`config.mk`:
```
export PLATFORM = ihp-sg13g2
export DESIGN_NAME = sync_fifo_flags
export DESIGN_NICKNAME = d
export VERILOG_FILES = /design/src/rtl/sync_fifo_flags.sv
export SDC_FILE = /design/constraint.sdc
export NUM_CORES = 1
export LEC_CHECK = 0
export ABC_AREA = 1
export BUFFER_PORTS_ARGS = -buffer_cell sg13g2_buf_4
export CAP_MARGIN = 0
export CELL_PAD_IN_SITES_DETAIL_PLACEMENT = 1
export CELL_PAD_IN_SITES_GLOBAL_PLACEMENT = 1
export CORE_ASPECT_RATIO = 1.4
export CORE_MARGIN = 17
export CORE_UTILIZATION = 32
export DETAILED_ROUTE_END_ITERATION = 12
export MAX_ROUTING_LAYER = Metal4
export PLACE_DENSITY = 0.62
export SETUP_SLACK_MARGIN = 0.02
export SYNTH_ARGS = -nofsm -noshare
export SYNTH_HDL_FRONTEND = slang
export SYNTH_SLANG_ARGS = --single-unit
```
`constraint.sdc`:
```
create_clock -name clk -period 3.7 [get_ports clk]
set_clock_uncertainty 0.15 [all_clocks]
set_input_delay 0.37 -clock clk [delete_from_list [all_inputs] [get_ports clk]]
set_output_delay 0.37 -clock clk [all_outputs]
set_load 0.01 [all_outputs]
```
`src/rtl/sync_fifo_flags.sv`:
```
// sync_fifo_flags: synchronous FIFO with count, threshold flags and overflow/underflow pulses.
// Define FIFO_FWFT_EN for first-word-fall-through reads; default is registered read data.
module sync_fifo_flags #(
  parameter int FIFO_DEPTH = 16,
  parameter int FIFO_WIDTH = 8,
  parameter int AF_LEVEL   = FIFO_DEPTH - 2,
  parameter int AE_LEVEL   = 2,
  localparam int AW = $clog2(FIFO_DEPTH),
  localparam int CW = AW + 1
) (
  input  logic                  clk,
  input  logic                  rst_n,
  input  logic                  clr,
  input  logic                  w_en,
  input  logic                  r_en,
  input  logic [FIFO_WIDTH-1:0] data_in,
  output logic [FIFO_WIDTH-1:0] data_out,
  output logic                  full,
  output logic                  empty,
  output logic                  almost_full,
  output logic                  almost_empty,
  output logic [CW-1:0]         count,
  output logic                  overflow,
  output logic                  underflow
);
  logic [FIFO_WIDTH-1:0] mem [FIFO_DEPTH];
  logic [CW-1:0] wp, rp;
  logic wr_ok, rd_ok;
  assign full         = count == CW'(FIFO_DEPTH);
  assign empty        = count == '0;
  assign almost_full  = count >= CW'(AF_LEVEL);
  assign almost_empty = count <= CW'(AE_LEVEL);
  assign wr_ok = w_en & ~full & ~clr;
  assign rd_ok = r_en & ~empty & ~clr;
  // storage is deliberately left out of reset and flush
  always_ff @(posedge clk)
    if (wr_ok) mem[wp[AW-1:0]] <= data_in;
  always_ff @(posedge clk or negedge rst_n) begin
    if (!rst_n) begin
      wp        <= '0;
      rp        <= '0;
      count     <= '0;
      overflow  <= 1'b0;
      underflow <= 1'b0;
    end else begin
      wp        <= clr ? '0 : wp + CW'(wr_ok);
      rp        <= clr ? '0 : rp + CW'(rd_ok);
      count     <= clr ? '0 : count + CW'(wr_ok) - CW'(rd_ok);
      overflow  <= w_en & full & ~clr;
      underflow <= r_en & empty & ~clr;
    end
  end
`ifdef FIFO_FWFT_EN
  always_comb data_out = empty ? '0 : mem[rp[AW-1:0]];
`else
  always_ff @(posedge clk or negedge rst_n) begin
    if (!rst_n) data_out <= '0;
    else if (clr) data_out <= '0;
    else if (rd_ok) data_out <= mem[rp[AW-1:0]];
  end
`endif
endmodule

```
### Word-level counts from Yosys, hierarchy flattened

Memory sizes are Yosys's and may differ from the RTL's.
Cells that the tools add are included.

* muxes and demuxes: 7
* bitwise gates (word level): 11
* reduce and logical (&&, ||, !) cells: 2
* equality and inequality tests: 1
* add/sub/neg operators: 4
* order comparisons: 2

Operators by type and width (count)
* $mux W8: 2
* $add A5 B1 Y5: 3
* $mux W5: 3
* $and A1 B1 Y1: 8
* $eq A5 B5 Y1 const B: 1
* $ge A5 B4 Y1 const B: 1
* $le A5 B2 Y1 const B: 1
* $logic_not A5 Y1: 1
* $sub A5 B1 Y5: 1
* $not A1 Y1: 3
* $mux W1: 2
* $reduce_bool A2 Y1: 1

* output and inout bits: 19
* flip-flop bits (word level): 25
* word-level logic and storage cells: 34
* memories kept: 1
* RAM bits: 128

Memories
* mem: depth 16, width 8, rd ports 1, clocked after Yosys merged registers in 0, wr ports 1, RTL line 26 `logic [FIFO_WIDTH-1:0] mem [FIFO_DEPTH];`

### Depth between registers and ports, before layout

Gate-level depths: netlist (run 1).

* depth after elaboration: 7
* mapped depth: 14

### Least setup slack after synthesis (run 1)

OpenSTA, ideal clock, no wires.

* kind: in2reg
* from: input r_en
* to: register count[4]
* arrival time: 1.217 ns
* slack: 2.215 ns
* stages: 10
* path buffers: 0
* data required time: 3.432 ns
* library setup time: 0.118 ns
* cells stage by stage: nor2b_1 -> nor2b_2 -> nand3_1 -> nand2_2 -> nand2_2 -> nand2_2 -> nand3_1 -> nand2_1 -> nand2_2 -> nor2b_2

* cells in the longest elaborated chain, start to end: 4

Ends and longest elaborated chain
* from (decl): RTL line 15 `input logic r_en,`
* $and A1 B1 Y1 (2 in series): RTL line 34 `assign rd_ok = r_en & ~empty & ~clr;`
* $sub A5 B1 Y5: RTL line 48 `count <= clr ? '0 : count + CW'(wr_ok) - CW'(rd_ok);`
* $mux W5: RTL line 48
* to (signal assigned): RTL line 48
* to (decl): RTL line 22 `output logic [CW-1:0] count,`

No other way between the ends.
A chain may end at the register's enable or synchronous reset.

### Worst setup path after layout (run 1)

* from: register rp[2]
* to: register data_out[6]

* cells in the longest elaborated chain, start to end: 3

Ends and longest elaborated chain
* from (decl): RTL line 27 `logic [CW-1:0] wp, rp;`
* from (signal assigned): RTL line 47 `rp <= clr ? '0 : rp + CW'(rd_ok);`
* $mem_v2 Z16 W8
* $mux W8: RTL line 59 `else if (rd_ok) data_out <= mem[rp[AW-1:0]];`
* $mux W8: RTL line 58 `else if (clr) data_out <= '0;`
* to (signal assigned): RTL line 59
* to (decl): RTL line 17 `output logic [FIFO_WIDTH-1:0] data_out,`

No other way between the ends. The select of a mux whose other input is x is not followed.

==> metrics.yaml, run 1 <==
floorplanning:
  rows: 63
  tapCellCount: 0
  chipHeight_um: 274.7
  fp.dieW_um: 206.0
  die_area_um2: 56580
  effective_utilization_at_floorplan_pct: 32.46
  placeableCoreArea_um2: 40810
  io_pins: 32
synthesis:
  post_synth_mux_area_share_pct: 0
  synth-compound-area-share_pct: 17.78
  post-synth-top-area-cell: "dfrbpq_1"
  synth.lib_cells_used.distinct: 25
  synth_area_per_cell_um2: 15.85
  postSynthCellCount: 836
  seq_area_frac_synth_pct: 55.84
  synthSimpleGateAreaFrac_pct: 19.53
  mappedNetlistArea_um2: 13250
  ys_ff_latch: 151
  ys_warn_count: 1
  synth_area_leaders: "dfrbpq_1 56%, o21ai_1 13%, nand2_1 8.1%, nand3_1 3.8%, a21oi_1 3.7%"
  synth_xor_xnor_area_share_pct: 0.3287
  synth_comb_area_leader: "simple AND/OR/NAND/NOR gates"
  post-synth-top-area-fraction_pct: 55.84
cells_and_area:
  drive_gt1_share_pct: 10.79
  flow.area_growth_from_synthesis_pct: 23.07
  layout.area.seq_um2: 7397
  post_layout_nonfiller_instances: 1084
  final_nets: 1090
  multiInputGateArea_um2: 4986
  antennaDiodeCount: 0
  fillerInstances: 2892
global_routing:
  number_of_antenna_violations_at_the_first_check_in_global_routing: 0
  globalRoutemetal2Util_pct: 17.51
  grt_busiest_layer: "Metal2"
  grt_util_metal4_pct: 0.1534
  first_global_vias: 6570
  global_route_wire_length_before_repair_um: 44840
  grt_max_degree: 17
  global_route.usage.total_pct: 9.666
  overflow: 0
  grt_use_metal3_pct: 10.99
sta:
  timing_limited_maximum_frequency_ghz: 0.5490
  final_period_minus_worst_setup_slack_ns: 1.821
  grt_setup_unrepaired: "no"
  max_slew_margin_pct: 80.14
  worst-slew-pin-transition_ns: 0.4980
  setup_tns_ns: 0
  final_max_slew_viol_count: 0
  hold_viol: 0
  setup_viol: 0
  period_share_pct: 49.23
  drv_fanout: 1
clock_tree:
  tritoncts.num_buffers: 49
  cts_hold_repair.buffers: 1
  cts_resized: 0
  cts_num_sinks: 151
  htree_num_levels: 5
  clk_latency_ns: 0.38
  cts_tree: "built"
  cts_setup_buffers: 0
  cts_root_buf: "buf_8"
  clock_tree.buffer_depth: 3
  clkTransAtPathRegs_ns: 0.03
drt:
  final_antenna_net_count: 0
  num_vias: 6113
  drt_first_pass_iters: 4
  vias_per_cell: 5.639
  drtIter0Drc: 175
  drt_drc_violations_left: 0
  aggregate_routed_wire_length_um: 29270
  routedWlPerCell_um: 27.00
placement:
  gp_congestion: 0.5612
  place_hpwl_um: 21990
  place.detailed.instances: 1025
  port-buffer-count: 31
setup_path:
  worstReg2RegStart: "rp[2]$_DFF_PN0_"
  critPathLaunchType: "register"
  rrSetupSlack_ns: 1.88
  timing.critical_path.required_ns: 3.81
  reg2reg_depth: 8
  endpoint_kind: "register"
  critPathKind: "register to register"
  r2r-end: "data_out[6]$_DFFE_PN0P_"
  crit_path_max_fanout: 8
  critical_path_arrival_ns: 1.93
outcome:
  failed_checks: "fanout limit"
  outcome: "finished with violations"
power:
  power_density_nw_per_um2: 301.5
  ir_drop_v: 0.002663
  power_total_w: 0.004916
  p_leak_nw: 1519
hold_path:
  worst_hold_path_type: "primary input to async pin"
job:
  max_cap_violations: 0
[per-layer routing]
layer   part of all wire [%]  wire (um)
Metal5                     0          0
Metal4                   1.0        303
Metal3                    43      12550
Metal2                    56      16410
[Yosys cell counts]
library cell,count
xnor2_1,1
a21oi_1,54
nand3_1,56
buf_8,2
and3_1,3
nor3_2,2
nor3_1,10
nand2_1,147
buf_4,4
a21oi_2,1
nor2b_1,7
nand2_2,25
nor2_1,15
xor2_1,2
tiehi,1
dfrbpq_1,151
inv_1,65
buf_1,41
nor2_2,4
buf_2,6
o21ai_1,190
a21o_1,10
nor2b_2,5
nand2b_1,33
buf_16,1
[placed cells by master (no fill, tap or decap), drive strengths merged]
cell type    Yosys  final
nor2            19     19
inv             65     74
a21oi           55     55
buf             54    165
o21ai          190    190
a21o            10     10
tiehi            1    128
dlygate4sd3      0      1
nand3           56     56
xnor2            1      1
nor2b           12     12
xor2             2      2
nor3            12     12
nand2b          33     33
dfrbpq         151    151
nand2          172    172
and3             3      3
[worst max path at each step]
| stage | from | end | cells after the start |
|---|---|---|---|
| 2_1_floorplan | r_en | count[4]$_DFF_PN0_ | 10 |
| 3_3_place_gp | w_en | mem[15][1]$_DFFE_PP_ | 9 |
| 3_5_place_dp | w_en | mem[15][4]$_DFFE_PP_ | 9 |
| 4_1_cts | rp[2]$_DFF_PN0_ | data_out[6]$_DFFE_PN0P_ | 8 |
| 5_1_grt | rp[2]$_DFF_PN0_ | data_out[6]$_DFFE_PN0P_ | 9 |
| 6_report | rp[2]$_DFF_PN0_ | data_out[6]$_DFFE_PN0P_ | 8 |
[power by group]
part | internal [W] | switching (W) | total, W
Sequential | 0.00244 | 0.0000786 | 0.00252
Clock | 0.00129 | 0.000586 | 0.00188
Combinational | 0.000222 | 0.000301 | 0.000523
[critical path: stages, from the launching register on]
cell      delay, ns
dfrbpq_1       0.24
buf_1          0.17
buf_1          0.21
buf_1          0.22
o21ai_1        0.14
nand3_1        0.07
nand3_1        0.26
a21oi_1        0.15
a21o_1         0.09
[layout make-up]
class / count / area share, %
Clock buffer: 49 / 9.226
Clock inverter: 9 / 0.3005
Inverter: 65 / 2.170
Multi-Input combinational cell: 565 / 30.58
Sequential cell: 151 / 45.38
Tie cell: 128 / 5.698
Timing Repair Buffer: 117 / 6.644
[logic make-up (layout without fill, tap and decap cells)]
kind of cell,count (synthesis),count (layout)
other,1,128
flip-flops,151,151
XOR/XNOR,3,3
AND/OR/NAND/NOR,307,307
buffers and inverters,119,240
AO/OA/AOI/OAI,255,255
[through the flow]
stage	setup slack [ns]	instance area (um^2)	hold WS (ns)	utilization (%)
after floorplan	2.215	14170	0.1156	-
after global placement	1.894	14730	0.1279	36.10
after detailed placement	1.821	14730	0.1301	36.10
after CTS	1.882	16300	0.01668	39.95
after global routing	1.750	16300	0.007477	39.95
final	1.879	16300	0.03882	39.95
[state kept, by name (all words and copies together) (netlist names)]
signal	count
overflow	1
mem	128
underflow	1
data_out	8
wp	4
count	5
rp	4
No activity file was read; power rests on OpenSTA's default activity.
==> run 2: changes to the inputs <==
Settings changed: ABC_AREA 1 to 0, PLACE_DENSITY 0.62 to 0.59.
Clock period 3.7 ns to 1.8 ns, I/O delays scaled along.
==> metrics.yaml, run 2 <==
floorplanning:
  rows: 63  # unchanged
  tapCellCount: 0  # unchanged
  fp.dieW_um: 205.6  # was 206.0 um
  placeableCoreArea_um2: 40690  # was 40810 um^2
  io_pins: 32  # unchanged
  effective_utilization_at_floorplan_pct: 32.41  # was 32.46%
  chipHeight_um: 274.2  # was 274.7 um
  die_area_um2: 56380  # was 56580 um^2
clock_tree:
  tritoncts.num_buffers: 49  # unchanged
  cts_hold_repair.buffers: 9  # was 1
  cts_tree: "built"  # unchanged
  cts_num_sinks: 151  # unchanged
  clock_tree.buffer_depth: 3  # unchanged
  cts_root_buf: "buf_8"  # unchanged
  htree_num_levels: 5  # unchanged
  clkTransAtPathRegs_ns: 0.03  # about the same
  clk_latency_ns: 0.37  # was 0.38 ns
  cts_resized: 0  # unchanged
  cts_setup_buffers: 0  # unchanged
global_routing:
  globalRoutemetal2Util_pct: 16.29  # was 17.51%
  grt_util_metal4_pct: 0  # was 0.1534%
  grt_busiest_layer: "Metal2"  # unchanged
  number_of_antenna_violations_at_the_first_check_in_global_routing: 0  # unchanged
  overflow: 0  # unchanged
  first_global_vias: 5010  # was 6570
  grt_max_degree: 17  # unchanged
  global_route.usage.total_pct: 8.191  # was 9.666%
  global_route_wire_length_before_repair_um: 37960  # was 44840 um
  grt_use_metal3_pct: 8.266  # was 10.99%
drt:
  final_antenna_net_count: 0  # unchanged
  num_vias: 4407  # was 6113
  drt_first_pass_iters: 4  # unchanged
  drtIter0Drc: 147  # was 175
  drt_drc_violations_left: 0  # unchanged
  aggregate_routed_wire_length_um: 24400  # was 29270 um
  vias_per_cell: 6.029  # was 5.639
  routedWlPerCell_um: 33.38  # was 27.00 um
synthesis:
  synth.lib_cells_used.distinct: 32  # was 25
  ys_dominant_reg_cell: "dfrbpq_1"  # unchanged
  post-synth-top-area-cell: "dfrbpq_1"  # unchanged
  ys_ff_latch: 151  # unchanged
  post-synth-top-area-fraction_pct: 56.08  # was 55.84%
  mappedNetlistArea_um2: 13190  # was 13250 um^2
  postSynthCellCount: 503  # was 836
  seq_area_frac_synth_pct: 56.08  # was 55.84%
  synth_area_leaders: "dfrbpq_1 56%, mux2_1 18%, mux4_1 12%, buf_8 2.9%, buf_1 1.4%"  # was dfrbpq_1 56%, o21ai_1 13%, nand2_1 8.1%, nand3_1 3.8%, a21oi_1 3.7%
  synth.top_cells.by_count: "151 x dfrbpq_1, 129 x mux2_1, 40 x mux4_1"  # was 190 x o21ai_1, 151 x dfrbpq_1, 147 x nand2_1
  synth_area_per_cell_um2: 26.22  # was 15.85 um^2
  synthMostInstantiatedCell: "dfrbpq_1"  # was o21ai_1
  ys_warn_count: 1  # unchanged
cells_and_area:
  flow.area_growth_from_synthesis_pct: 21.46  # was 23.07%
  multiInputGateArea_um2: 5019  # was 4986 um^2
  largest_register_ff_count: 128  # unchanged
  layout_commonest_cell: "dfrbpq_1"  # was o21ai_1
  final_nets: 737  # was 1090
  drive_gt1_share_pct: 15.05  # was 10.79%
  highest_count_cells_in_the_layout_ignoring_fill_and_taps: "151 x dfrbpq_1, 129 x mux2_1, 128 x tiehi"  # was 190 x o21ai_1, 151 x dfrbpq_1, 147 x nand2_1
  layout.area.seq_um2: 7397  # unchanged
  fillerInstances: 2597  # was 2892
  antennaDiodeCount: 0  # unchanged
setup_path:
  crit_path_max_fanout: 8  # unchanged
  critical_path_arrival_ns: 1.70  # was 1.93 ns
  endpoint_kind: "register"  # unchanged
  timing.critical_path.slowest_cell_delay_ns: 0.62  # was 0.26 ns
  crit_slowest_cell: "nand4_1"  # was nand3_1
  critical_path.cell_chain: "inv_1 -> nor3_2 -> nand4_1 -> mux2_1"  # was buf_1 -> buf_1 -> buf_1 -> o21ai_1 -> nand3_1 -> nand3_1 -> a21oi_1 -> a21o_1
  rrSetupSlack_ns: 0.20  # was 1.88 ns
  critPathLaunchType: "register"  # unchanged
  critPathKind: "register to register"  # unchanged
  timing.critical_path.required_ns: 1.90  # was 3.81 ns
sta:
  period_share_pct: 88.82  # was 49.23%
  worst-slew-pin-transition_ns: 0.7334  # was 0.4980 ns
  setup_tns_ns: 0  # unchanged
  setup_viol: 0  # unchanged
  drv_fanout: 1  # unchanged
  max_slew_margin_pct: 70.75  # was 80.14%
  grt_setup_unrepaired: "no"  # unchanged
  hold_viol: 0  # unchanged
  timing_limited_maximum_frequency_ghz: 0.6255  # was 0.5490 GHz
  final_max_slew_viol_count: 0  # unchanged
  finalWorstSetupSlack_ns: 0.2012  # was 1.879 ns
  final_period_minus_worst_setup_slack_ns: 1.599  # was 1.821 ns
power:
  power.share.combinational_pct: 8.2  # was 10.6%
  power_switching_share_pct: 16.67  # was 19.63%
  total_switching_power_w: 0.001616  # was 0.0009648 W
  share_seq_of_total_power_pct: 52.4  # was 51.2%
  power_total_w: 0.009697  # was 0.004916 W
  clockPowerShare_pct: 39.4  # was 38.2%
  internal_power_w: 0.008079  # was 0.003950 W
  p_leak_nw: 1599  # was 1519 nW
  ir_drop_v: 0.005921  # was 0.002663 V
  power_density_nw_per_um2: 605.3  # was 301.5 nW/um^2
hold_path:
  worst_hold_path_type: "primary input to register"  # was primary input to async pin
job:
  max_cap_violations: 0  # unchanged
placement:
  place_hpwl_um: 18590  # was 21990 um
  gp_congestion: 0.5420  # was 0.5612
  place_worst_setup_slack_ns: 0.1623  # was 1.821 ns
  port-buffer-count: 31  # unchanged
outcome:
  failed_checks: "fanout limit"  # unchanged
  outcome: "finished with violations"  # unchanged
[run 2: path summary, 6_finish.rpt]
path                                          from                 endpoint  cells after the start
max reg2reg                        wp[1]$_DFF_PN0_     mem[15][3]$_DFFE_PP_                      4
min                                            clr       count[0]$_DFF_PN0_                      3
max                                wp[1]$_DFF_PN0_     mem[15][3]$_DFFE_PP_                      4
min in group asynchronous                    rst_n  data_out[7]$_DFFE_PN0P_                      2
max in group asynchronous                    rst_n  data_out[6]$_DFFE_PN0P_                      3
min reg2reg                data_out[7]$_DFFE_PN0P_  data_out[7]$_DFFE_PN0P_                      2
[run 2: power groups by stage]
| stage | Clock (W) | Sequential (W) | Combinational [W] |
|---|---|---|---|
| after floorplan | 0 | 0.00507 | 0.000578 |
| after global placement | 0 | 0.00510 | 0.000771 |
| after detailed placement | 0 | 0.00512 | 0.000786 |
| after CTS | 0.00388 | 0.00508 | 0.000807 |
| after global routing | 0.00403 | 0.00510 | 0.000878 |
| final | 0.00383 | 0.00508 | 0.000795 |
[run 2: critical path: cells and delay by family, from the launching register on]
family        cells  cell delay (ns)
simple gates      2             0.73
flops             1             0.22
mux               1             0.26
buf+inv           1             0.11
[run 2: kinds of logic (layout without fill, tap and decap cells)]
kind of cell	count (synthesis)	count (layout)	synth area share, %
XOR/XNOR	9	9	0.9904
AO/OA/AOI/OAI	22	22	1.582
flip-flops	151	151	56.08
multiplexers	169	169	29.30
other	1	128	0.05502
buffers and inverters	65	166	5.818
AND/OR/NAND/NOR	86	86	6.176
[run 2: layer usage]
metal	part of all wire, %	routed length (um)
Metal2	61	14860
Metal3	39	9456
Metal4	0.34	83
Metal5	0	0
[run 2: layout make-up]
cell class | count | share of cell area, %
multi-input combinational | 286 | 31.32
clock inverter | 9 | 0.3058
clock buffer | 49 | 9.388
timing repair buffer | 98 | 6.636
inverter | 10 | 0.3737
tie | 128 | 5.798
sequential | 151 | 46.17
[run 2: stage by stage]
step	instances	hold WS, ns	util (%)	area [um^2]
4_1_cts	731	0.005301	39.37	16020
6_report	731	0.009766	39.37	16020
3_5_place_dp	664	0.1476	35.19	14320
3_3_place_gp	664	0.1419	35.19	14320
2_1_floorplan	630	0.1270	-	14110
5_1_grt	731	0.01452	39.37	16020
==> run 3: changes to the inputs <==
Settings changed: HOLD_SLACK_MARGIN from default to 0.15, PLACE_DENSITY 0.59 to 0.64.
==> metrics.yaml, run 3 (synthesis results as in run 2) <==
outcome:
  outcome: "finished with violations"  # unchanged
  failed_checks: "fanout limit"  # unchanged
drt:
  route.metal3.wl_um: 10050  # was 9456 um
  vias_per_cell: 6.035  # was 6.029
  aggregate_routed_wire_length_um: 25130  # was 24400 um
  detail_route.wirelength.metal2_um: 14680  # was 14860 um
  drt_drc_violations_left: 0  # unchanged
  final_antenna_net_count: 0  # unchanged
  routedWlPerCell_um: 34.01  # was 33.38 um
  num_vias: 4460  # was 4407
  wl_metal4_um: 401  # was 83 um
  drtIter0Drc: 220  # was 147
  drt_first_pass_iters: 4  # unchanged
floorplanning:
  io_pins: 32  # unchanged
  tapCellCount: 0  # unchanged
  die_area_um2: 56380  # unchanged
  chipHeight_um: 274.2  # unchanged
  placeableCoreArea_um2: 40690  # unchanged
  rows: 63  # unchanged
  fp.dieW_um: 205.6  # unchanged
  effective_utilization_at_floorplan_pct: 32.41  # unchanged
sta:
  timing_limited_maximum_frequency_ghz: 0.6172  # was 0.6255 GHz
  final_period_minus_worst_setup_slack_ns: 1.620  # was 1.599 ns
  setup_tns_ns: 0  # unchanged
  final_max_slew_viol_count: 0  # unchanged
  grt_setup_unrepaired: "no"  # unchanged
  max_slew_margin_pct: 86.56  # was 70.75%
  worst-slew-pin-transition_ns: 0.3370  # was 0.7334 ns
  drv_fanout: 1  # unchanged
  hold_viol: 0  # unchanged
  period_share_pct: 90.02  # was 88.82%
  setup_viol: 0  # unchanged
setup_path:
  critPathKind: "register to register"  # unchanged
  endpoint_kind: "register"  # unchanged
  critical_path_arrival_ns: 1.72  # was 1.70 ns
  timing.critical_path.required_ns: 1.90  # about the same
  crit_path_max_fanout: 7  # was 8
  worstReg2RegStart: "count[2]$_DFF_PN0_"  # was wp[1]$_DFF_PN0_
  critPathLaunchType: "register"  # unchanged
  critPathLaunch: "count[2]$_DFF_PN0_"  # was wp[1]$_DFF_PN0_
clock_tree:
  clk_latency_ns: 0.38  # was 0.37 ns
  cts_tree: "built"  # unchanged
  tritoncts.num_buffers: 49  # unchanged
  clkTransAtPathRegs_ns: 0.03  # about the same
  htree_num_levels: 5  # unchanged
  cts_num_sinks: 151  # unchanged
  clock_tree.buffer_depth: 3  # unchanged
  cts_root_buf: "buf_8"  # unchanged
power:
  power_density_nw_per_um2: 600.5  # was 605.3 nW/um^2
  p_leak_nw: 1591  # was 1599 nW
  ir_drop_v: 0.006678  # was 0.005921 V
placement:
  port-buffer-count: 31  # unchanged
  place_hpwl_um: 18290  # was 18590 um
  placed_area_um2: 14350  # was 14320 um^2
  gp_congestion: 0.5431  # was 0.5420
job:
  max_cap_violations: 0  # unchanged
cells_and_area:
  flow.area_growth_from_synthesis_pct: 22.46  # was 21.46%
  layout.area.seq_um2: 7397  # unchanged
  multiInputGateArea_um2: 5022  # was 5019 um^2
  highest_count_cells_in_the_layout_ignoring_fill_and_taps: "151 x dfrbpq_1, 129 x mux2_1, 128 x tiehi"  # unchanged
  fin_area_um2: 16150  # was 16020 um^2
  final_util_pct: 39.70  # was 39.37%
  largest_register_ff_count: 128  # unchanged
  drive_gt1_share_pct: 15.16  # was 15.05%
  fillerInstances: 2592  # was 2597
  antennaDiodeCount: 0  # unchanged
  final_nets: 745  # was 737
  layout_commonest_cell: "dfrbpq_1"  # unchanged
hold_path:
  worst_hold_startpoint: "data_out[0]$_DFFE_PN0P_"  # was clr
  worst_hold_path_type: "register to register"  # was primary input to register
global_routing:
  overflow: 0  # unchanged
  global_route_wire_length_before_repair_um: 38810  # was 37960 um
  first_global_vias: 5028  # was 5010
  number_of_antenna_violations_at_the_first_check_in_global_routing: 0  # unchanged
  global_route.usage.total_pct: 8.439  # was 8.191%
  grt_max_degree: 17  # unchanged
[run 3: cell types whose count changed in the layout (fill, tap and decap cells not counted)]
cell,delta
nand2_1,-1
dlygate4sd3_1,+4
buf_4,+6
buf_1,+3
buf_2,-5
nand2_2,+1
[run 3: report_power, final]
group          switching (W)  internal, W  total, W
clock network        0.00117      0.00265   0.00382
logic               0.000322     0.000480  0.000802
registers           0.000119      0.00496   0.00508
[run 3: area by class of cell]
type | instances | area share, %
Sequential cell | 151 | 45.79
Inverter | 10 | 0.3707
Clock inverter | 9 | 0.3033
Clock buffer | 49 | 9.311
Tie cell | 128 | 5.751
Timing Repair Buffer | 106 | 7.380
Multi-Input combinational cell | 286 | 31.09
[run 3: final timing paths]
check                                           to  slack, ns  cells past startpoint
min in group asynchronous       count[3]$_DFF_PN0_       0.23                      2
max reg2reg                    mem[5][6]$_DFFE_PP_       0.18                      8
max                            mem[5][6]$_DFFE_PP_       0.18                      8
min                        data_out[0]$_DFFE_PN0P_       0.15                      2
min reg2reg                data_out[0]$_DFFE_PN0P_       0.15                      2
max in group asynchronous          wp[2]$_DFF_PN0_       0.98                      3
[run 3: metrics by stage]
step	setup WS, ns	hold WS, ns	std cells	power [W]
after floorplan	0.4669	0.1270	630	0.005652
after global placement	0.07354	0.1416	666	0.005859
after detailed placement	0.04981	0.1449	666	0.005897
after CTS	0.04866	0.1541	738	0.009749
after global routing	0.07588	0.1721	739	0.009988
final	0.1797	0.1512	739	0.009700
[run 3: worst max-delay path, stage by stage, from the launching register on]
cell	delay (ns)
dfrbpq_1	0.25
nor4_2	0.09
nand2_2	0.07
buf_1	0.17
inv_4	0.06
nor3_2	0.14
nand2_1	0.23
buf_4	0.19
mux2_1	0.15
[run 3: repair_timing]
| item | CTS | global route |
|---|---|---|
| setup buffers | 1 | 2 |
| pin swaps | 1 | 1 |
| resized for setup | 0 | 1 |
| setup endpoints to repair | 3 | 12 |
| hold endpoints to repair | 116 | 0 |
| hold buffers | 13 | 0 |
| cloned | 0 | 0 |
[run 3: layer usage]
metal   up-vias  GRT usage [%]  share of wire [%]
Metal1     2307              -                  -
Metal2     2111          16.08                 58
Metal3       42          8.885                 40
Metal4        0         0.2384                1.6
Metal5        -              -                  0
